This run uses the ASAP7 PDK with modified .lib files. The gates' delay, capacitance and power values were changed, so the results differ from those of the original ASAP7. The other PDK files (.lef, .gds, wire RC) are unchanged.

File: src/rtl/fetch_ctrl.sv
// fetch_ctrl: sequencer for the 8-bit instruction memory / instruction-register path.
//   Load mode writes the program into memory one byte per strobe; run mode walks a
//   program counter through memory and hands each fetched instruction to the decoder
//   over a valid/ready handshake. Supports branch redirects, a halt opcode and an
//   external halt request.
// Ports:
//   clk, rst_n                       clock, asynchronous active-low reset
//   start, halt_req                  run control
//   load_valid/addr/data, load_ready loader write port
//   mem_addr/wdata/we/active         memory request side
//   mem_rdata, mem_rvalid            memory read response
//   instr_out/valid, instr_ready     decoder handshake
//   br_taken, br_target              redirect, sampled with instruction accept
//   pc, busy, halted                 status
module fetch_ctrl #(
   parameter int unsigned       ADDR_W   = 8,
   parameter int unsigned       DATA_W   = 8,
   parameter logic [ADDR_W-1:0] RESET_PC = '0,
   parameter logic [DATA_W-1:0] HALT_OP  = '1
) (
   input  logic              clk,
   input  logic              rst_n,
   input  logic              start,
   input  logic              halt_req,
   input  logic              load_valid,
   input  logic [ADDR_W-1:0] load_addr,
   input  logic [DATA_W-1:0] load_data,
   output logic              load_ready,
   output logic [ADDR_W-1:0] mem_addr,
   output logic [DATA_W-1:0] mem_wdata,
   output logic              mem_we,
   output logic              mem_active,
   input  logic [DATA_W-1:0] mem_rdata,
   input  logic              mem_rvalid,
   output logic [DATA_W-1:0] instr_out,
   output logic              instr_valid,
   input  logic              instr_ready,
   input  logic              br_taken,
   input  logic [ADDR_W-1:0] br_target,
   output logic [ADDR_W-1:0] pc,
   output logic              busy,
   output logic              halted
);

   typedef enum logic [2:0] {
      S_IDLE,
      S_LOAD,
      S_FETCH,
      S_ISSUE,
      S_HALT
   } state_e;

   state_e            state_q, state_d;
   state_e            ret_q, ret_d;        // state LOAD returns to (IDLE or HALT)
   logic [ADDR_W-1:0] pc_q, pc_d;
   logic [ADDR_W-1:0] addr_q, addr_d;
   logic [DATA_W-1:0] wdata_q, wdata_d;
   logic [DATA_W-1:0] instr_q, instr_d;
   logic              ivalid_q, ivalid_d;
   logic              hpend_q, hpend_d;
   logic              we_q, active_q, busy_q, halted_q, lready_q;

   always_comb begin
      state_d  = state_q;
      ret_d    = ret_q;
      pc_d     = pc_q;
      addr_d   = addr_q;
      wdata_d  = wdata_q;
      instr_d  = instr_q;
      ivalid_d = ivalid_q;
      hpend_d  = hpend_q;
      case (state_q)
         S_IDLE, S_HALT: begin
            if (load_valid) begin
               state_d = S_LOAD;
               ret_d   = state_q;
               addr_d  = load_addr;
               wdata_d = load_data;
            end else if (start) begin
               state_d = S_FETCH;
               pc_d    = RESET_PC;
               addr_d  = RESET_PC;
               hpend_d = 1'b0;
            end
         end
         S_LOAD: state_d = ret_q;
         S_FETCH: begin
            if (halt_req) hpend_d = 1'b1;
            if (mem_rvalid) begin
               instr_d = mem_rdata;
               if (mem_rdata == HALT_OP) begin
                  state_d = S_HALT;
               end else begin
                  state_d  = S_ISSUE;
                  ivalid_d = 1'b1;
               end
            end
         end
         S_ISSUE: begin
            if (halt_req) hpend_d = 1'b1;
            if (instr_ready) begin
               ivalid_d = 1'b0;
               pc_d     = br_taken ? br_target : pc_q + 1'b1;
               if (hpend_q || halt_req) begin
                  state_d = S_HALT;
               end else begin
                  state_d = S_FETCH;
                  addr_d  = pc_d;
               end
            end
         end
         default: state_d = S_IDLE;
      endcase
   end

   // Status/strobe outputs are flopped decodes of the next state, so they line up
   // with state_q without any combinational path to the pins.
   always_ff @(posedge clk or negedge rst_n) begin
      if (!rst_n) begin
         state_q  <= S_IDLE;
         ret_q    <= S_IDLE;
         pc_q     <= RESET_PC;
         addr_q   <= '0;
         wdata_q  <= '0;
         instr_q  <= '0;
         ivalid_q <= 1'b0;
         hpend_q  <= 1'b0;
         we_q     <= 1'b0;
         active_q <= 1'b0;
         busy_q   <= 1'b0;
         halted_q <= 1'b0;
         lready_q <= 1'b1;
      end else begin
         state_q  <= state_d;
         ret_q    <= ret_d;
         pc_q     <= pc_d;
         addr_q   <= addr_d;
         wdata_q  <= wdata_d;
         instr_q  <= instr_d;
         ivalid_q <= ivalid_d;
         hpend_q  <= hpend_d;
         we_q     <= (state_d == S_LOAD);
         active_q <= (state_d == S_FETCH);
         busy_q   <= (state_d == S_FETCH) || (state_d == S_ISSUE);
         halted_q <= (state_d == S_HALT) || ((state_d == S_LOAD) && (ret_d == S_HALT));
         lready_q <= (state_d == S_IDLE) || (state_d == S_HALT);
      end
   end

   assign load_ready  = lready_q;
   assign mem_addr    = addr_q;
   assign mem_wdata   = wdata_q;
   assign mem_we      = we_q;
   assign mem_active  = active_q;
   assign instr_out   = instr_q;
   assign instr_valid = ivalid_q;
   assign pc          = pc_q;
   assign busy        = busy_q;
   assign halted      = halted_q;

endmodule

File: config.mk
export PLATFORM = asap7
export DESIGN_NAME = fetch_ctrl
export DESIGN_NICKNAME = d
export VERILOG_FILES = /design/src/rtl/fetch_ctrl.sv
export SDC_FILE = /design/constraint.sdc
export NUM_CORES = 1
export LEC_CHECK = 0
export BC_NLDM_LIB_FILES = /design/modified/asap7sc7p5t_AO_RVT_FF_nldm_211120.lib /design/modified/asap7sc7p5t_INVBUF_RVT_FF_nldm_220122.lib /design/modified/asap7sc7p5t_OA_RVT_FF_nldm_211120.lib /design/modified/asap7sc7p5t_SIMPLE_RVT_FF_nldm_211120.lib /design/modified/asap7sc7p5t_SEQ_RVT_FF_nldm_220123.lib
export BUFFER_PORTS_ARGS = -buffer_cell BUFx2_ASAP7_75t_R
export CORE_UTILIZATION = 51
export CORNER = BC
export CTS_CLUSTER_DIAMETER = 15
export DETAILED_ROUTE_END_ITERATION = 7
export GPL_ROUTABILITY_DRIVEN = 0
export GPL_TIMING_DRIVEN = 0
export HOLD_SLACK_MARGIN = 2.0
export PLACE_DENSITY = 0.79
export SETUP_SLACK_MARGIN = 5.0
export SYNTH_ARGS = -nofsm -noshare
export SYNTH_HDL_FRONTEND = slang
export SYNTH_SLANG_ARGS = --single-unit
export TNS_END_PERCENT = 50
File: constraint.sdc
# times in ps, capacitances in fF
create_clock -name clk -period 830 [get_ports clk]
set_input_delay 166 -clock clk [delete_from_list [all_inputs] [get_ports clk]]
set_output_delay 166 -clock clk [all_outputs]
set_load 0.5 [all_outputs]
File: asap7_excerpts/config.mk
# Excerpt of asap7/config.mk
# A value set with ?= is a default, which the design's own settings replace.
export DONT_USE_CELLS          = *x1p*_ASAP7* *xp*_ASAP7*
export DONT_USE_CELLS          += SDF* ICG*
export IO_PLACER_H             ?= M4
export IO_PLACER_V             ?= M5
export PLACE_DENSITY ?= 0.60
export MIN_ROUTING_LAYER       ?= M2
export MIN_CLK_ROUTING_LAYER   ?= M4
export MAX_ROUTING_LAYER       ?= M7
File: asap7_excerpts/tech.lef
# Excerpt of asap7/lef/asap7_tech_1x_201209.lef
LAYER M2
  TYPE ROUTING ;
  DIRECTION HORIZONTAL ;
  WIDTH 0.018 ;
  PITCH 0.045 0.036 ;
END M2
LAYER M3
  TYPE ROUTING ;
  DIRECTION VERTICAL ;
  PITCH 0.036 ;
  WIDTH 0.018 ;
END M3
LAYER M4
  TYPE ROUTING ;
  DIRECTION HORIZONTAL ;
  PITCH 0.048 ;
  WIDTH 0.024 ;
END M4
LAYER M5
  TYPE ROUTING ;
  DIRECTION VERTICAL ;
  PITCH 0.048 ;
  WIDTH 0.024 ;
END M5
LAYER M6
  TYPE ROUTING ;
  DIRECTION HORIZONTAL ;
  PITCH 0.064 ;
  WIDTH 0.032 ;
END M6
LAYER M7
  TYPE ROUTING ;
  DIRECTION VERTICAL ;
  PITCH 0.064 ;
  WIDTH 0.032 ;
  TYPE ROUTING ;
  DIRECTION VERTICAL ;
END M7
# Excerpt of asap7/lef/asap7sc7p5t_28_R_1x_220121a.lef
SITE asap7sc7p5t
  CLASS CORE ;
  SIZE 0.054 BY 0.270 ;
END asap7sc7p5t
File: asap7_excerpts/setRC.tcl
# Excerpt of asap7/setRC.tcl
# Resistance in kohm and capacitance in fF, per um of wire. Final timing uses extracted values instead.
set_layer_rc -layer M2 -resistance 4.62311E-02 -capacitance 1.84542E-01
set_layer_rc -layer M3 -resistance 3.63251E-02 -capacitance 1.53955E-01
set_layer_rc -layer M4 -resistance 2.03083E-02 -capacitance 1.89434E-01
set_layer_rc -layer M5 -resistance 1.93005E-02 -capacitance 1.71593E-01
set_layer_rc -layer M6 -resistance 1.18619E-02 -capacitance 1.76146E-01
set_layer_rc -layer M7 -resistance 1.25311E-02 -capacitance 1.47030E-01
set_wire_rc -signal -resistance 3.23151E-02 -capacitance 1.73323E-01
set_wire_rc -clock -resistance 5.13971E-02 -capacitance 1.44549E-01
File: asap7_excerpts/modified/cells.lib
/* modified .lib: these are not the original PDK's values */
/* An excerpt, not the whole library; the values are the modified ones that the flow read. It holds,
   for a selection of cell families, the type with the most total area after synthesis of run 1. It
   also covers part of the worst setup path after synthesis of run 1. Delay tables are given for
   some arcs of that path, cut to the rows and columns near its slews and loads. The other tables
   are samples, cut to their first index points. All files have the units and conditions of the
   first. Other cells, attributes and tables are omitted. */
/* /design/modified/asap7sc7p5t_AO_RVT_FF_nldm_211120.lib (modified) */
library (asap7sc7p5t_AO_RVT_FF_nldm_211120) {
  delay_model : table_lookup;
  capacitive_load_unit (1,ff);
  leakage_power_unit : "1pW";
  time_unit : "1ps";
  voltage_unit : "1V";
  nom_voltage : 0.77;
  lu_table_template (delay_template_7x7_x1) {
    variable_1 : input_net_transition;
    variable_2 : total_output_net_capacitance;
  }
  power_lut_template (power_template_7x7_x1) {
    variable_1 : input_transition_time;
    variable_2 : total_output_net_capacitance;
  }
  cell (AO21x1_ASAP7_75t_R) {
    area : 0.08748;
    leakage_power () {
      value : 170.591;
    }
    pin (Y) {
      direction : output;
      function : "(A1 * A2) + (B)";
      max_capacitance : 46.08;
      timing () {
        related_pin : "A1";
        timing_sense : positive_unate;
        timing_type : combinational;
        cell_rise (delay_template_7x7_x1) {
          index_1 ("5, 10");
          index_2 ("0.72, 1.44, 2.88");
          values ( \
            "15.5049, 18.3653, 23.4885", \
            "16.6089, 19.4739, 24.5904" \
          );
        }
      }
      internal_power () {
        related_pin : "B";
        when : "(!A1 * !A2)";
        rise_power (power_template_7x7_x1) {
          index_1 ("5, 10, 20");
          index_2 ("0.72, 1.44, 2.88");
          values ( \
            "0.112107, 0.117381, 0.121954", \
            "0.106724, 0.111064, 0.115798", \
            "0.103572, 0.107506, 0.112505" \
          );
        }
      }
    }
    pin (A1) {
      direction : input;
      capacitance : 0.77501;
    }
    pin (A2) {
      direction : input;
      capacitance : 0.792716;
    }
    pin (B) {
      direction : input;
      capacitance : 0.793079;
    }
  }
}
/* /design/modified/asap7sc7p5t_INVBUF_RVT_FF_nldm_220122.lib (modified) */
library (asap7sc7p5t_INVBUF_RVT_FF_nldm_211120) {
  lu_table_template (delay_template_7x7_x1) {
    variable_1 : input_net_transition;
    variable_2 : total_output_net_capacitance;
  }
  power_lut_template (power_template_7x7_x1) {
    variable_1 : input_transition_time;
    variable_2 : total_output_net_capacitance;
  }
  cell (BUFx6f_ASAP7_75t_R) {
    area : 0.1458;
    leakage_power () {
      value : 699.292;
    }
    pin (Y) {
      direction : output;
      function : "A";
      max_capacitance : 184.32;
      timing () {
        related_pin : "A";
        timing_sense : positive_unate;
        timing_type : combinational;
        cell_rise (delay_template_7x7_x1) {
          index_1 ("5, 10");
          index_2 ("2.88, 5.76, 11.52");
          values ( \
            "20.7941, 23.9536, 29.4174", \
            "23.7247, 26.8683, 32.2846" \
          );
        }
      }
    }
    pin (A) {
      direction : input;
      capacitance : 1.50647;
    }
  }
  cell (INVx1_ASAP7_75t_R) {
    area : 0.04374;
    leakage_power () {
      value : 64.9062;
    }
    pin (Y) {
      direction : output;
      function : "!A";
      max_capacitance : 46.08;
      internal_power () {
        related_pin : "A";
        rise_power (power_template_7x7_x1) {
          index_1 ("5, 10, 20");
          index_2 ("0.72, 1.44");
          values ( \
            "0.187337, 0.19294", \
            "0.180373, 0.183745", \
            "0.182806, 0.184123" \
          );
        }
      }
    }
    pin (A) {
      direction : input;
      capacitance : 0.629019;
    }
  }
  cell (INVx3_ASAP7_75t_R) {
    area : 0.0729;
    pin (Y) {
      direction : output;
      function : "!A";
      max_capacitance : 92.16;
      timing () {
        related_pin : "A";
        timing_sense : negative_unate;
        timing_type : combinational;
        cell_fall (delay_template_7x7_x1) {
          index_1 ("20, 40, 80");
          index_2 ("2.88, 5.76");
          values ( \
            "16.5564, 23.2545", \
            "20.857, 29.8742", \
            "26.082, 38.1562" \
          );
        }
      }
    }
    pin (A) {
      direction : input;
      capacitance : 1.80269;
    }
  }
}
/* /design/modified/asap7sc7p5t_OA_RVT_FF_nldm_211120.lib (modified) */
library (asap7sc7p5t_OA_RVT_FF_nldm_211120) {
  lu_table_template (delay_template_7x7_x1) {
    variable_1 : input_net_transition;
    variable_2 : total_output_net_capacitance;
  }
  cell (OA21x2_ASAP7_75t_R) {
    area : 0.10206;
    leakage_power () {
      value : 240.338;
    }
    pin (Y) {
      direction : output;
      function : "(A1 * B) + (A2 * B)";
      max_capacitance : 92.16;
      timing () {
        related_pin : "A1";
        timing_sense : positive_unate;
        timing_type : combinational;
        cell_rise (delay_template_7x7_x1) {
          index_1 ("5, 10, 20");
          index_2 ("1.44, 2.88");
          values ( \
            "29.351, 34.0999", \
            "32.0936, 36.8436", \
            "37.3518, 42.0529" \
          );
        }
      }
    }
    pin (A1) {
      direction : input;
      capacitance : 0.593623;
    }
    pin (A2) {
      direction : input;
      capacitance : 0.62255;
    }
    pin (B) {
      direction : input;
      capacitance : 0.610868;
    }
  }
}
/* /design/modified/asap7sc7p5t_SIMPLE_RVT_FF_nldm_211120.lib (modified) */
library (asap7sc7p5t_SIMPLE_RVT_FF_nldm_250407) {
  lu_table_template (delay_template_7x7) {
    variable_1 : input_net_transition;
    variable_2 : total_output_net_capacitance;
  }
  cell (AND2x2_ASAP7_75t_R) {
    area : 0.08748;
    cell_leakage_power : 159.932;
    leakage_power () {
      value : 159.932;
    }
    pin (Y) {
      direction : output;
      function : "(A * B)";
      max_capacitance : 92.16;
      timing () {
        related_pin : "A";
        timing_sense : positive_unate;
        timing_type : combinational;
        cell_fall (delay_template_7x7) {
          index_1 ("20, 40");
          index_2 ("1.44, 2.88, 5.76");
          values ( \
            "31.1106, 34.6548, 40.6897", \
            "39.3781, 43.0786, 49.2449" \
          );
        }
      }
    }
    pin (A) {
      direction : input;
      capacitance : 0.63339;
    }
    pin (B) {
      direction : input;
      capacitance : 0.646252;
    }
  }
  cell (AND3x2_ASAP7_75t_R) {
    area : 0.10206;
    pin (Y) {
      direction : output;
      function : "(A * B * C)";
      max_capacitance : 92.16;
      timing () {
        related_pin : "A";
        timing_sense : positive_unate;
        timing_type : combinational;
        cell_rise (delay_template_7x7) {
          index_1 ("40, 80");
          index_2 ("2.88, 5.76");
          values ( \
            "49.0718, 56.8348", \
            "58.731, 66.4245" \
          );
        }
      }
    }
    pin (A) {
      direction : input;
      capacitance : 0.732621;
    }
    pin (B) {
      direction : input;
      capacitance : 0.685815;
    }
    pin (C) {
      direction : input;
      capacitance : 0.72298;
    }
  }
  cell (AND4x1_ASAP7_75t_R) {
    area : 0.10206;
    pin (Y) {
      direction : output;
      function : "(A * B * C * D)";
      max_capacitance : 46.08;
      timing () {
        related_pin : "D";
        timing_sense : positive_unate;
        timing_type : combinational;
        cell_rise (delay_template_7x7) {
          index_1 ("5, 10");
          index_2 ("0.72, 1.44, 2.88");
          values ( \
            "33.8189, 38.3516, 45.9537", \
            "34.756, 39.2845, 46.8771" \
          );
        }
      }
    }
    pin (A) {
      direction : input;
      capacitance : 0.736501;
    }
    pin (B) {
      direction : input;
      capacitance : 0.687522;
    }
    pin (C) {
      direction : input;
      capacitance : 0.685564;
    }
    pin (D) {
      direction : input;
      capacitance : 0.705663;
    }
  }
  cell (NAND2x1_ASAP7_75t_R) {
    area : 0.08748;
    cell_leakage_power : 164.301;
    leakage_power () {
      value : 164.301;
    }
    pin (Y) {
      direction : output;
      function : "(!A) + (!B)";
      max_capacitance : 46.08;
      timing () {
        related_pin : "A";
        timing_sense : negative_unate;
        timing_type : combinational;
        cell_rise (delay_template_7x7) {
          index_1 ("5, 10");
          index_2 ("0.72, 1.44, 2.88");
          values ( \
            "11.4773, 14.4407, 20.201", \
            "13.9031, 16.8841, 22.6837" \
          );
        }
      }
    }
    pin (A) {
      direction : input;
      capacitance : 1.26241;
    }
    pin (B) {
      direction : input;
      capacitance : 1.26424;
    }
  }
  cell (NOR2x1_ASAP7_75t_R) {
    area : 0.08748;
    cell_leakage_power : 70.1855;
    leakage_power () {
      value : 70.1855;
    }
    pin (Y) {
      direction : output;
      function : "(!A * !B)";
      max_capacitance : 46.08;
      timing () {
        related_pin : "A";
        timing_sense : negative_unate;
        timing_type : combinational;
        cell_rise (delay_template_7x7) {
          index_1 ("5, 10, 20");
          index_2 ("0.72, 1.44");
          values ( \
            "10.7772, 13.7777", \
            "12.713, 15.8093", \
            "15.2069, 18.8986" \
          );
        }
      }
    }
    pin (A) {
      direction : input;
      capacitance : 1.28554;
    }
    pin (B) {
      direction : input;
      capacitance : 1.30294;
    }
  }
  cell (OR3x1_ASAP7_75t_R) {
    area : 0.08748;
    cell_leakage_power : 148.526;
    leakage_power () {
      value : 148.526;
    }
    pin (Y) {
      direction : output;
      function : "(A) + (B) + (C)";
      max_capacitance : 46.08;
    }
    pin (A) {
      direction : input;
      capacitance : 0.790971;
    }
    pin (B) {
      direction : input;
      capacitance : 0.741956;
    }
    pin (C) {
      direction : input;
      capacitance : 0.781984;
    }
  }
  cell (OR5x1_ASAP7_75t_R) {
    area : 0.11664;
    pin (Y) {
      direction : output;
      function : "(A) + (B) + (C) + (D) + (E)";
      max_capacitance : 46.08;
      timing () {
        related_pin : "E";
        timing_sense : positive_unate;
        timing_type : combinational;
        cell_rise (delay_template_7x7) {
          index_1 ("20, 40");
          index_2 ("1.44, 2.88, 5.76");
          values ( \
            "32.3588, 38.6184, 50.373", \
            "39.3586, 45.617, 57.3933" \
          );
        }
      }
    }
    pin (A) {
      direction : input;
      capacitance : 0.686481;
    }
    pin (B) {
      direction : input;
      capacitance : 0.632198;
    }
    pin (C) {
      direction : input;
      capacitance : 0.629774;
    }
    pin (D) {
      direction : input;
      capacitance : 0.630265;
    }
    pin (E) {
      direction : input;
      capacitance : 0.679595;
    }
  }
  cell (TIEHIx1_ASAP7_75t_R) {
    area : 0.04374;
    cell_leakage_power : 1.80753;
    leakage_power () {
      value : 1.80753;
    }
    pin (H) {
      direction : output;
      function : "1";
    }
  }
  cell (XNOR2x2_ASAP7_75t_R) {
    area : 0.16038;
    cell_leakage_power : 353.496;
    leakage_power () {
      value : 353.496;
    }
    pin (Y) {
      direction : output;
      function : "(A * B) + (!A * !B)";
      max_capacitance : 92.16;
      timing () {
        related_pin : "A";
        timing_sense : non_unate;
        timing_type : combinational;
        cell_rise (delay_template_7x7) {
          index_1 ("5, 10, 20");
          index_2 ("1.44, 2.88, 5.76");
          values ( \
            "25.9191, 28.7534, 33.8419", \
            "27.3634, 30.2044, 35.2878", \
            "29.8911, 32.7285, 37.825" \
          );
        }
      }
    }
    pin (A) {
      direction : input;
      capacitance : 1.32033;
    }
    pin (B) {
      direction : input;
      capacitance : 1.23749;
    }
  }
}
/* /design/modified/asap7sc7p5t_SEQ_RVT_FF_nldm_220123.lib (modified) */
library (asap7sc7p5t_SEQ_RVT_FF_nldm_220123) {
  lu_table_template (delay_template_7x7) {
    variable_1 : input_net_transition;
    variable_2 : total_output_net_capacitance;
  }
  power_lut_template (passive_power_template_7x1) {
    variable_1 : input_transition_time;
  }
  cell (DFFASRHQNx1_ASAP7_75t_R) {
    area : 0.37908;
    leakage_power () {
      value : 530.065;
    }
    pin (QN) {
      direction : output;
      function : "IQN";
      max_capacitance : 46.08;
      timing () {
        related_pin : "CLK";
        timing_sense : non_unate;
        timing_type : rising_edge;
        cell_rise (delay_template_7x7) {
          index_1 ("5, 10");
          index_2 ("0.72, 1.44");
          values ( \
            "44.7021, 48.9757", \
            "46.5354, 50.8212" \
          );
        }
      }
    }
    pin (CLK) {
      direction : input;
      capacitance : 0.583656;
      internal_power () {
        when : "(!D * !RESETN * !SETN * !QN)";
        rise_power (passive_power_template_7x1) {
          index_1 ("5, 10, 20");
          values ( \
            "0.42147, 0.415372, 0.409465" \
          );
        }
      }
    }
    pin (D) {
      direction : input;
      capacitance : 0.723178;
    }
    pin (RESETN) {
      direction : input;
      capacitance : 0.931374;
    }
    pin (SETN) {
      direction : input;
      capacitance : 1.35077;
    }
    ff (IQN,IQNN) {
      clear : "!SETN";
      clocked_on : "CLK";
      next_state : "!D";
      preset : "!RESETN";
    }
  }
}
The following results are with the modified .lib, not the original.
* The excerpt's cells in the synthesized netlist of run 1
Instances and area:
- DFFASRHQNx1 | count 45, area of all instances 17.059 um^2
- AO21x1 | count 27, area of all instances 2.362 um^2
- INVx1 | count 49, area of all instances 2.143 um^2
- NAND2x1 | count 21, area of all instances 1.837 um^2
- AND2x2 | count 14, area of all instances 1.225 um^2
- NOR2x1 | count 13, area of all instances 1.137 um^2
- OA21x2 | count 11, area of all instances 1.123 um^2
- BUFx6f | count 4, area of all instances 0.583 um^2
- OR3x1 | count 6, area of all instances 0.525 um^2
- XNOR2x2 | count 2, area of all instances 0.321 um^2
- OR5x1 | count 2, area of all instances 0.233 um^2
- AND4x1 | count 2, area of all instances 0.204 um^2
- INVx3 | count 2, area of all instances 0.146 um^2
- AND3x2 | count 1, area of all instances 0.102 um^2
- TIEHIx1 | count 1, area of all instances 0.044 um^2
- types not in the excerpt (21) | count 54, area of all instances 6.240 um^2
- total | count 254, area of all instances 35.284 um^2

* Cell delays on the worst setup path before layout of run 1
No wires, ideal clock.
Launch: path kind input to register, arrival at the input port 166.0 ps
Arc by arc:
- AND4x1 | pins D->Y, edges rise->rise, input slew 0.0 ps, fanout 1, load 0.63 fF, cell delay 32.3 ps
- AND5x1 | pins E->Y, edges rise->rise, input slew 15.4 ps, fanout 2, load 1.31 fF, cell delay 50.5 ps
- OR5x1 | pins E->Y, edges rise->rise, input slew 24.6 ps, fanout 4, load 4.05 fF, cell delay 45.0 ps
- AND3x2 | pins A->Y, edges rise->rise, input slew 40.9 ps, fanout 3, load 3.12 fF, cell delay 49.9 ps
- INVx3 | pins A->Y, edges rise->fall, input slew 25.3 ps, fanout 4, load 3.70 fF, cell delay 19.8 ps
- AND2x2 | pins A->Y, edges fall->fall, input slew 24.0 ps, fanout 1, load 0.72 fF, cell delay 31.0 ps
At the end point: arrival time 394.5 ps, required time 822.4 ps, path slack 427.9 ps

The following results are with the modified .lib, not the original.
==> results.json, run 1 <==
{
  "syn_to_final_growth_pct": 29.1,
  "p_switching_mw": 0.162,
  "core.rowCount": 30,
  "first_global_vias": 2491,
  "cts_buffers": 5,
  "clock-sinks": 45,
  "post-route-period-util_pct": 50.5,
  "pin_count": 78,
  "comb_power_share_pct": 48.6,
  "hpwl_um": 549,
  "drc_errors": 0,
  "layout.nets": 423,
  "clockBufferDepth": 2,
  "tns_ps": 0,
  "swShare_pct": 36.5,
  "layout_min_cycle_time_ps": 419,
  "clkPwrFrac_pct": 9.6,
  "wl_um": 701,
  "power_mw": 0.444,
  "ys_warn_count": 1,
  "m4_length_um": 56,
  "status": "finished clean",
  "grt_usage_pct": 8.27,
  "synth_seq_cells": 45,
  "die_area_um2": 106,
  "wl_per_cell_um": 1.58,
  "core_um2": 66.9,
  "syn_avg_cell_area_um2": 0.139,
  "h-tree-depth": 2,
  "setup_violations": 0,
  "critical_path_peak_fanout": 5,
  "p_per_area_nw_per_um2": 9750,
  "drtIter0Drc": 47,
  "initial_core_util_pct": 52.7,
  "ys_seq_area_share_pct": 48.3,
  "via_per_inst": 5.92,
  "synthTopCellsByArea": "DFFASRHQNx1, AO21x1, INVx1",
  "tritoncts": "done",
  "ctsHoldBuffers": 0,
  "clk_latency_ps": 86,
  "maxCapViolCount": 0,
  "grt_max_degree": 46,
  "yosysUniqueCellTypes": 36,
  "die_y_um": 10.3,
  "clk_pin_slew_worst_paths_ps": 61,
  "tightest_slew_ps": 117,
  "dpl.cell_count": 434,
  "regToRegStartpoint": "state_q[2]",
  "crit_type": "reg -> out",
  "peakVddDrop_mv": 1.94,
  "synthCells": 254,
  "die_w_um": 10.3,
  "root_buffer": "BUFx2",
  "syn-cell-area_um2": 35.3,
  "drv_slew": 0,
  "rsz0062_at_grt": "no",
  "drive_above_1_share_pct": 36.2,
  "hold_class": "reg -> reg",
  "grt_pass1_wl_um": 1150,
  "post_cts_resize_count": 0,
  "wl_m2_um": 265,
  "overflow": 0,
  "worst_hold_slack_ps": 49.1,
  "antennaDiodeCount": 0,
  "hold_start": "mem_addr[4]",
  "skew_ps": 9.20,
  "synth_top_cell_area_share_pct": 48.3,
  "cp-end-kind": "output pin",
  "hold_viol_final": 0,
  "dpl-instance-area_um2": 44.5,
  "ant_nets": 0,
  "intPower_mw": 0.282,
  "leakagePower_nw": 51.3,
  "post-cts-setup-buffers": 0,
  "timing.fmax_mhz": 2390,
  "power.share.sequential_pct": 41.8,
  "worstPathRequired_ps": 664,
  "start_kind": "flop",
  "max_slew_margin_pct": 63.5,
  "final_area_um2": 45.5,
  "first_pass_iters": 4,
  "crit_arrival_ps": 253,
  "crit_start": "pc[5]",
  "synth_top_area_cell": "DFFASRHQNx1",
  "wl_m3_um": 332,
  "final_cell_count_no_fill": 444,
  "io_buffer_count": 76,
  "vias": 2627
}
[synth_stat cells]
library cell  number
INVx1             49
DFFASRHQNx1       45
AO21x1            27
NAND2x1           21
AND2x2            14
NOR2x1            13
OA21x2            11
OAI21x1            7
AND3x1             6
OR3x1              6
AOI21x1            5
AOI22x1            5
OR4x1              5
BUFx2              4
BUFx6f             4
AND4x2             3
NOR3x1             3
AND4x1             2
BUFx3              2
INVx3              2
OA211x2            2
OR4x2              2
OR5x1              2
XNOR2x2            2
AND2x4             1
AND3x2             1
AND5x1             1
AO221x1            1
AO32x1             1
BUFx12f            1
INVx4              1
INVx5              1
OA22x2             1
OR2x2              1
OR3x2              1
TIEHIx1            1
[flip-flops by register name, indices dropped and copies added, names as in the netlist, 3 cells and up]
register	count
pc	8
mem_addr	8
state_q	3
instr_out	8
mem_wdata	8
ret_q	3
[cells in the final DEF (no fill, tap or decap), types with 2 or more instances in the layout]
cell type and n:
DFFASRHQNx1 45, OA211x2 2, OR3x1 6, OA21x2 11
INVx4 2, AO21x1 27, AND2x2 14, AOI21x1 5
OR4x1 5, BUFx6f 4, NOR2x1 13, NAND2x1 21
AOI22x1 5, XNOR2x2 2, INVx1 50, TIEHIx1 45
OR5x1 2, BUFx2 85, INVx3 2, BUFx3 2
AND4x1 2, NOR3x1 3, AND4x2 3, AND3x1 6
OAI21x1 7, OR4x2 2
[metrics by stage]
| step | setup WS, ps | utilization, % |
|---|---|---|
| floorplan | 428 | - |
| global placement | 391 | 66.5 |
| detailed placement | 387 | 66.5 |
| CTS | 411 | 67.4 |
| global route | 403 | 68.1 |
| finish | 411 | 68.1 |
[worst max-delay path: stages (launching register included)]
cell and delay, ps:
DFFASRHQNx1 80, INVx1 47, BUFx2 41
[worst paths after layout]
| kind | endpoint | cells after the start | slack [ps] |
|---|---|---|---|
| setup / recovery | pc[5] | 2 | 411 |
| hold / removal | mem_addr[4] | 1 | 49 |
| setup reg to reg | mem_addr[7] | 8 | 486 |
| hold reg to reg | mem_addr[4] | 1 | 49 |
| max in group asynchronous | mem_wdata[6] | 3 | 587 |
| min in group asynchronous | instr_out[7] | 1 | 88 |
[kinds of logic (layout without fill, tap and decap cells)]
| kind of cell | count (synthesis) | count (layout) | synth area share, % |
|---|---|---|---|
| simple gates | 82 | 82 | 22.1 |
| buf+inv | 64 | 150 | 10.7 |
| compound gates | 60 | 60 | 17.7 |
| flops | 45 | 45 | 48.3 |
| xor+xnor | 2 | 2 | 0.909 |
| other cells | 1 | 45 | 0.124 |
[metal layers]
| metal | global-route usage, % | part of all wire, % | vias to the layer above |
|---|---|---|---|
| M2 | 17.7 | 38 | 1381 |
| M6 | 0 | 0 | 0 |
| M5 | 4.05 | 6.6 | 0 |
| M7 | 0 | 0 | - |
| M3 | 15.7 | 47 | 163 |
| M4 | 3.18 | 8.0 | 52 |
| M1 | - | - | 1031 |
[area by class of cell]
class	instances	area [um2]
tie cells	45	1.97
clock inverters	3	0.248
multi-input cells	144	14.4
plain buffers	11	1.31
inverters	53	2.48
fillers	405	21.4
clock buffers	5	0.365
well taps	60	1.75
repair buffers	78	5.98
flip-flops and latches	45	17.1
[power groups by stage]
stage | Clock, mW | Combinational, mW | Sequential, mW
after floorplan | 0 | 0.164 | 0.184
after global placement | 0 | 0.214 | 0.187
after detailed placement | 0 | 0.216 | 0.188
after CTS | 0.0436 | 0.216 | 0.186
after global routing | 0.0460 | 0.226 | 0.188
final | 0.0427 | 0.216 | 0.186
Power figures use the tool's default switching activity.
==> run 2, diff against run 1 <==
--- a/config.mk
+++ b/config.mk
@@ -7,14 +7,14 @@
 export LEC_CHECK = 0
 export BC_NLDM_LIB_FILES = /design/modified/asap7sc7p5t_AO_RVT_FF_nldm_211120.lib /design/modified/asap7sc7p5t_INVBUF_RVT_FF_nldm_220122.lib /design/modified/asap7sc7p5t_OA_RVT_FF_nldm_211120.lib /design/modified/asap7sc7p5t_SIMPLE_RVT_FF_nldm_211120.lib /design/modified/asap7sc7p5t_SEQ_RVT_FF_nldm_220123.lib
 export BUFFER_PORTS_ARGS = -buffer_cell BUFx2_ASAP7_75t_R
-export CORE_UTILIZATION = 51
+export CORE_UTILIZATION = 48
 export CORNER = BC
 export CTS_CLUSTER_DIAMETER = 15
 export DETAILED_ROUTE_END_ITERATION = 7
 export GPL_ROUTABILITY_DRIVEN = 0
 export GPL_TIMING_DRIVEN = 0
 export HOLD_SLACK_MARGIN = 2.0
-export PLACE_DENSITY = 0.79
+export PLACE_DENSITY = 0.78
 export SETUP_SLACK_MARGIN = 5.0
 export SYNTH_ARGS = -nofsm -noshare
 export SYNTH_HDL_FRONTEND = slang
==> constraint.sdc (replaced) <==
# times in ps, capacitances in fF
create_clock -name clk -period 350 [get_ports clk]
set_input_delay 70 -clock clk [delete_from_list [all_inputs] [get_ports clk]]
set_output_delay 70 -clock clk [all_outputs]
set_load 0.5 [all_outputs]
The following results are with the modified .lib, not the original.
==> results.json, run 2 (synthesis gave the netlist of run 1 again) <==
{
  "io_buffer_count": 76,
  "post_cts_resize_count": 0,
  "vias": 2674,
  "comb_power_share_pct": 49.1,
  "h-tree-depth": 2,
  "intPower_mw": 0.667,
  "layout.nets": 431,
  "n_fill_cell": 430,
  "maxCapViolCount": 0,
  "dpl.cell_count": 436,
  "grt_usage_pct": 7.39,
  "rsz0062_at_grt": "no",
  "via_per_inst": 5.89,
  "layout_min_cycle_time_ps": 334,
  "critical_path_peak_fanout": 10,
  "crit_slowest_cell": "DFFASRHQNx1",
  "p_per_area_nw_per_um2": 22700,
  "drive_above_1_share_pct": 37.5,
  "timing.fmax_mhz": 3000,
  "power.share.sequential_pct": 42.0,
  "clockBufferDepth": 2,
  "hold_viol_final": 0,
  "fin_util_pct": 64.5,
  "drv_slew": 0,
  "die_area_um2": 112,
  "setup_violations": 0,
  "tightest_slew_ps": 136,
  "worstPathRequired_ps": 431,
  "cts_buffers": 5,
  "drc_errors": 0,
  "setup_ws_ps": 16.3,
  "core_um2": 71.4,
  "start_kind": "flop",
  "p_switching_mw": 0.379,
  "skew_ps": 7.49,
  "initial_core_util_pct": 49.4,
  "layout_commonest_cell": "BUFx2",
  "ant_nets": 0,
  "crit_type": "reg -> reg",
  "overflow": 0,
  "place_ws_ps": 3.79,
  "worst_path_largest_cell_delay_ps": 63,
  "final_area_um2": 46.1,
  "crit_path_cell_trace": "BUFx6f > INVx5 > OR4x2 > OA22x2 > BUFx6f > BUFx12f > AOI21x1 > AOI22x1",
  "post-route-period-util_pct": 95.4,
  "swShare_pct": 36.3,
  "worst_hold_slack_ps": 5.81,
  "crit_arrival_ps": 415,
  "clock-sinks": 45,
  "clk_pin_slew_worst_paths_ps": 60,
  "dpl-instance-area_um2": 44.6,
  "cp-end-kind": "flop",
  "clk_latency_ps": 83,
  "status": "finished clean",
  "clkPwrFrac_pct": 8.9,
  "hpwl_um": 541,
  "wl_per_cell_um": 1.51,
  "max_slew_margin_pct": 57.4,
  "leakagePower_nw": 52.1,
  "power_mw": 1.05,
  "grt_max_degree": 46,
  "grt_pass1_wl_um": 1060,
  "first_global_vias": 2466,
  "root_buffer": "BUFx2",
  "final_cell_count_no_fill": 454,
  "first_pass_iters": 3,
  "wl_um": 686,
  "syn_to_final_growth_pct": 30.5,
  "core.rowCount": 31,
  "tns_ps": 0,
  "die_w_um": 10.6,
  "hold_class": "in -> reg",
  "layout_common_cells": "BUFx2, INVx1, DFFASRHQNx1, TIEHIx1, AO21x1",
  "drtIter0Drc": 60,
  "tritoncts": "done",
  "antennaDiodeCount": 0,
  "die_y_um": 10.6,
  "peakVddDrop_mv": 4.74,
  "pin_count": 78,
  "crit_path_frequent_cell": "BUFx6f"
}
run 2: changes by cell type in the layout (fill, tap and decap cells not counted), sizes merged:
cell | before | now
BUF | 94 | 102
run 2: per-layer routing:
layer	global-route usage (%)	wire length [um]	vias up	part of all wire [%]
M1	-	-	1047	-
M2	15.2	246	1392	36
M3	13.9	310	178	45
M4	3.61	77	57	11
M5	3.84	51	0	7.4
M6	0	0	0	0
M7	0	0	-	0
run 2: area by class of cell:
class / count / area (um2) / area share [%]
Inverter: 53 / 2.48 / 5.38
Buffer: 11 / 1.31 / 2.85
Timing Repair Buffer: 86 / 6.49 / 14.1
Clock buffer: 5 / 0.365 / 0.791
Tap cell: 62 / 1.81 / 3.93
Multi-Input combinational cell: 144 / 14.4 / 31.2
Clock inverter: 3 / 0.190 / 0.412
Tie cell: 45 / 1.97 / 4.27
Sequential cell: 45 / 17.1 / 37.0
run 2: final timing paths:
| path | from | end | slack (ps) | cells past startpoint |
|---|---|---|---|---|
| max in group asynchronous | rst_n | mem_addr[0] | 189 | 3 |
| worst min register to register | mem_addr[2] | mem_addr[2] | 49 | 1 |
| worst max register to register | state_q[2] | mem_addr[7] | 16 | 8 |
| min in group asynchronous | rst_n | instr_out[5] | 8 | 1 |
| worst max-delay path | state_q[2] | mem_addr[7] | 16 | 8 |
| worst min-delay path | mem_rdata[5] | instr_out[5] | 6 | 2 |
run 2: power groups by stage:
stage                     Clock [mW]  Combinational, mW  Sequential (mW)
after floorplan                    0              0.389            0.437
after global placement             0              0.506            0.444
after CTS                     0.0945              0.512            0.440
final                         0.0934              0.514            0.439
after global routing           0.100              0.538            0.444
after detailed placement           0              0.512            0.444
run 2: timing repair:
item,CTS,global route
setup buffers,0,1
hold buffers,0,7
hold endpoints to repair,0,7
setup endpoints to repair,0,5
run 2: worst max-delay path: cells and delay by family, from the launching register on:
family,cells,cell delay (ps)
and+or+nand+nor,1,60
buffers and inverters,4,121
AOI/OAI and AO/OA,3,84
DFF,1,63
==> run 3, diff against run 2 <==
--- a/config.mk
+++ b/config.mk
@@ -7,14 +7,15 @@
 export LEC_CHECK = 0
 export BC_NLDM_LIB_FILES = /design/modified/asap7sc7p5t_AO_RVT_FF_nldm_211120.lib /design/modified/asap7sc7p5t_INVBUF_RVT_FF_nldm_220122.lib /design/modified/asap7sc7p5t_OA_RVT_FF_nldm_211120.lib /design/modified/asap7sc7p5t_SIMPLE_RVT_FF_nldm_211120.lib /design/modified/asap7sc7p5t_SEQ_RVT_FF_nldm_220123.lib
 export BUFFER_PORTS_ARGS = -buffer_cell BUFx2_ASAP7_75t_R
-export CORE_UTILIZATION = 48
+export CORE_UTILIZATION = 51
 export CORNER = BC
 export CTS_CLUSTER_DIAMETER = 15
 export DETAILED_ROUTE_END_ITERATION = 7
 export GPL_ROUTABILITY_DRIVEN = 0
 export GPL_TIMING_DRIVEN = 0
 export HOLD_SLACK_MARGIN = 2.0
-export PLACE_DENSITY = 0.78
+export MAX_ROUTING_LAYER = M5
+export PLACE_DENSITY = 0.79
 export SETUP_SLACK_MARGIN = 5.0
 export SYNTH_ARGS = -nofsm -noshare
 export SYNTH_HDL_FRONTEND = slang
==> constraint.sdc (replaced) <==
# times in ps, capacitances in fF
create_clock -name clk -period 360 [get_ports clk]
set_input_delay 72 -clock clk [delete_from_list [all_inputs] [get_ports clk]]
set_output_delay 72 -clock clk [all_outputs]
set_load 0.5 [all_outputs]
The following results are with the modified .lib, not the original.
==> results.json, run 3 (synthesis gave the netlist of run 1 again) <==
{
  "clk_pin_slew_worst_paths_ps": 66,
  "tns_ps": 0,
  "fin_util_pct": 69.2,
  "core_um2": 66.9,
  "skew_ps": 9.37,
  "wl_per_cell_um": 1.58,
  "worst_path_largest_cell_delay_ps": 64,
  "crit_type": "reg -> reg",
  "layout.nets": 432,
  "maxCapViolCount": 0,
  "clockBufferDepth": 2,
  "wl_um": 717,
  "tightest_slew_ps": 117,
  "start_kind": "flop",
  "max_slew_margin_pct": 63.5,
  "h-tree-depth": 2,
  "final_area_um2": 46.3,
  "critical_path_peak_fanout": 10,
  "clk_latency_ps": 86,
  "leakagePower_nw": 52.6,
  "via_per_inst": 5.90,
  "p_per_area_nw_per_um2": 22200,
  "cp_top_family": "buffers and inverters",
  "crit_arrival_ps": 427,
  "crit_slowest_cell": "DFFASRHQNx1",
  "vias": 2674,
  "die_w_um": 10.3,
  "drtIter0Drc": 49,
  "status": "finished clean",
  "io_buffer_count": 76,
  "crit_path_frequent_cell": "BUFx6f",
  "drive_above_1_share_pct": 37.7,
  "grt_usage_pct": 10.8,
  "core.rowCount": 30,
  "first_pass_iters": 4,
  "ant_nets": 0,
  "antennaDiodeCount": 0,
  "rsz0062_at_grt": "no",
  "drc_errors": 0,
  "dpl-instance-area_um2": 44.5,
  "layout_commonest_cell": "BUFx2",
  "timing.fmax_mhz": 2900,
  "peakVddDrop_mv": 4.43,
  "overflow": 0,
  "initial_core_util_pct": 52.7,
  "power_mw": 1.03,
  "cts_buffers": 5,
  "clock-sinks": 45,
  "root_buffer": "BUFx2",
  "drv_slew": 0,
  "grt_max_degree": 46,
  "crit_path_cell_trace": "BUFx6f > INVx5 > OR4x2 > OA22x2 > BUFx6f > BUFx12f > AOI21x1 > AOI22x1",
  "cp-end-kind": "flop",
  "tritoncts": "done",
  "post_cts_resize_count": 0,
  "pin_count": 78,
  "syn_to_final_growth_pct": 31.2,
  "n_fill_cell": 395,
  "worstPathRequired_ps": 442,
  "crit_buf_inv": 4,
  "layout_common_cells": "BUFx2, INVx1, DFFASRHQNx1, TIEHIx1, AO21x1",
  "grt_pass1_wl_um": 1150,
  "hpwl_um": 549,
  "first_global_vias": 2460,
  "hold_viol_final": 0,
  "die_area_um2": 106,
  "die_y_um": 10.3,
  "layout_min_cycle_time_ps": 345,
  "post-route-period-util_pct": 95.7,
  "setup_violations": 0,
  "hold_class": "in -> reg"
}
run 3: cell types whose count changed in the layout (fill, tap and decap cells not counted):
cell	before	now
BUFx2	92	94
BUFx3	3	2
INVx3	4	2
BUFx6f	5	4
INVx4	1	2
BUFx12f	1	3
BUFx10	1	0
INVx6	0	1
run 3: final cells by class:
class	count	area, um2	share of cell area (%)
clock inverter	3	0.248	0.535
clock buffer	5	0.365	0.787
buffer	11	1.31	2.83
multi-input combinational	144	14.4	31.1
sequential	45	17.1	36.9
tie	45	1.97	4.25
timing repair buffer	87	6.72	14.5
inverter	53	2.48	5.35
tap	60	1.75	3.78
run 3: report_power, final:
part | internal, mW | total (mW) | switching [mW]
clock | 0.0267 | 0.0984 | 0.0717
combinational | 0.255 | 0.500 | 0.245
sequential | 0.369 | 0.428 | 0.0587
run 3: path summary, 6_finish.rpt:
path / startpoint / to / slack [ps] / cells past startpoint
max: state_q[2] / mem_addr[7] / 15 / 8
min: load_addr[4] / mem_addr[4] / 9 / 3
max reg2reg: state_q[2] / mem_addr[7] / 15 / 8
min reg2reg: mem_addr[4] / mem_addr[4] / 49 / 1
max in group asynchronous: rst_n / load_ready / 247 / 3
min in group asynchronous: rst_n / instr_out[7] / 14 / 2
run 3: layer usage:
layer / share of wire, % / wire (um) / GRT usage (%) / vias to the layer above
M4: 7.1 / 51 / 2.62 / 52
M2: 39 / 278 / 18.4 / 1414
M7: 0 / 0 / - / -
M1: - / - / - / 1049
M3: 48 / 341 / 15.7 / 159
M6: 0 / 0 / - / 0
M5: 6.4 / 46 / 4.05 / 0
run 3: metrics by stage:
stage          std cells  hold WS [ps]  setup WS (ps)
6_report             453          9.44           15.4
5_1_grt              453          3.93           8.55
4_1_cts              444          3.22           18.6
3_5_place_dp         434          50.0           11.3
3_3_place_gp         434          49.0           14.5
2_1_floorplan        298          40.8           45.3
run 3: worst reg2reg max path, stage by stage (launching register included):
cell         delay (ps)
DFFASRHQNx1          64
BUFx6f               37
INVx5                18
OR4x2                61
OA22x2               48
BUFx6f               36
BUFx12f              40
AOI21x1              22
AOI22x1              17
run 3: timing repair:
| action | 4_1_cts | 5_1_grt |
|---|---|---|
| hold buffers | 2 | 7 |
| setup buffers | 0 | 0 |
| hold endpoints to repair | 2 | 12 |
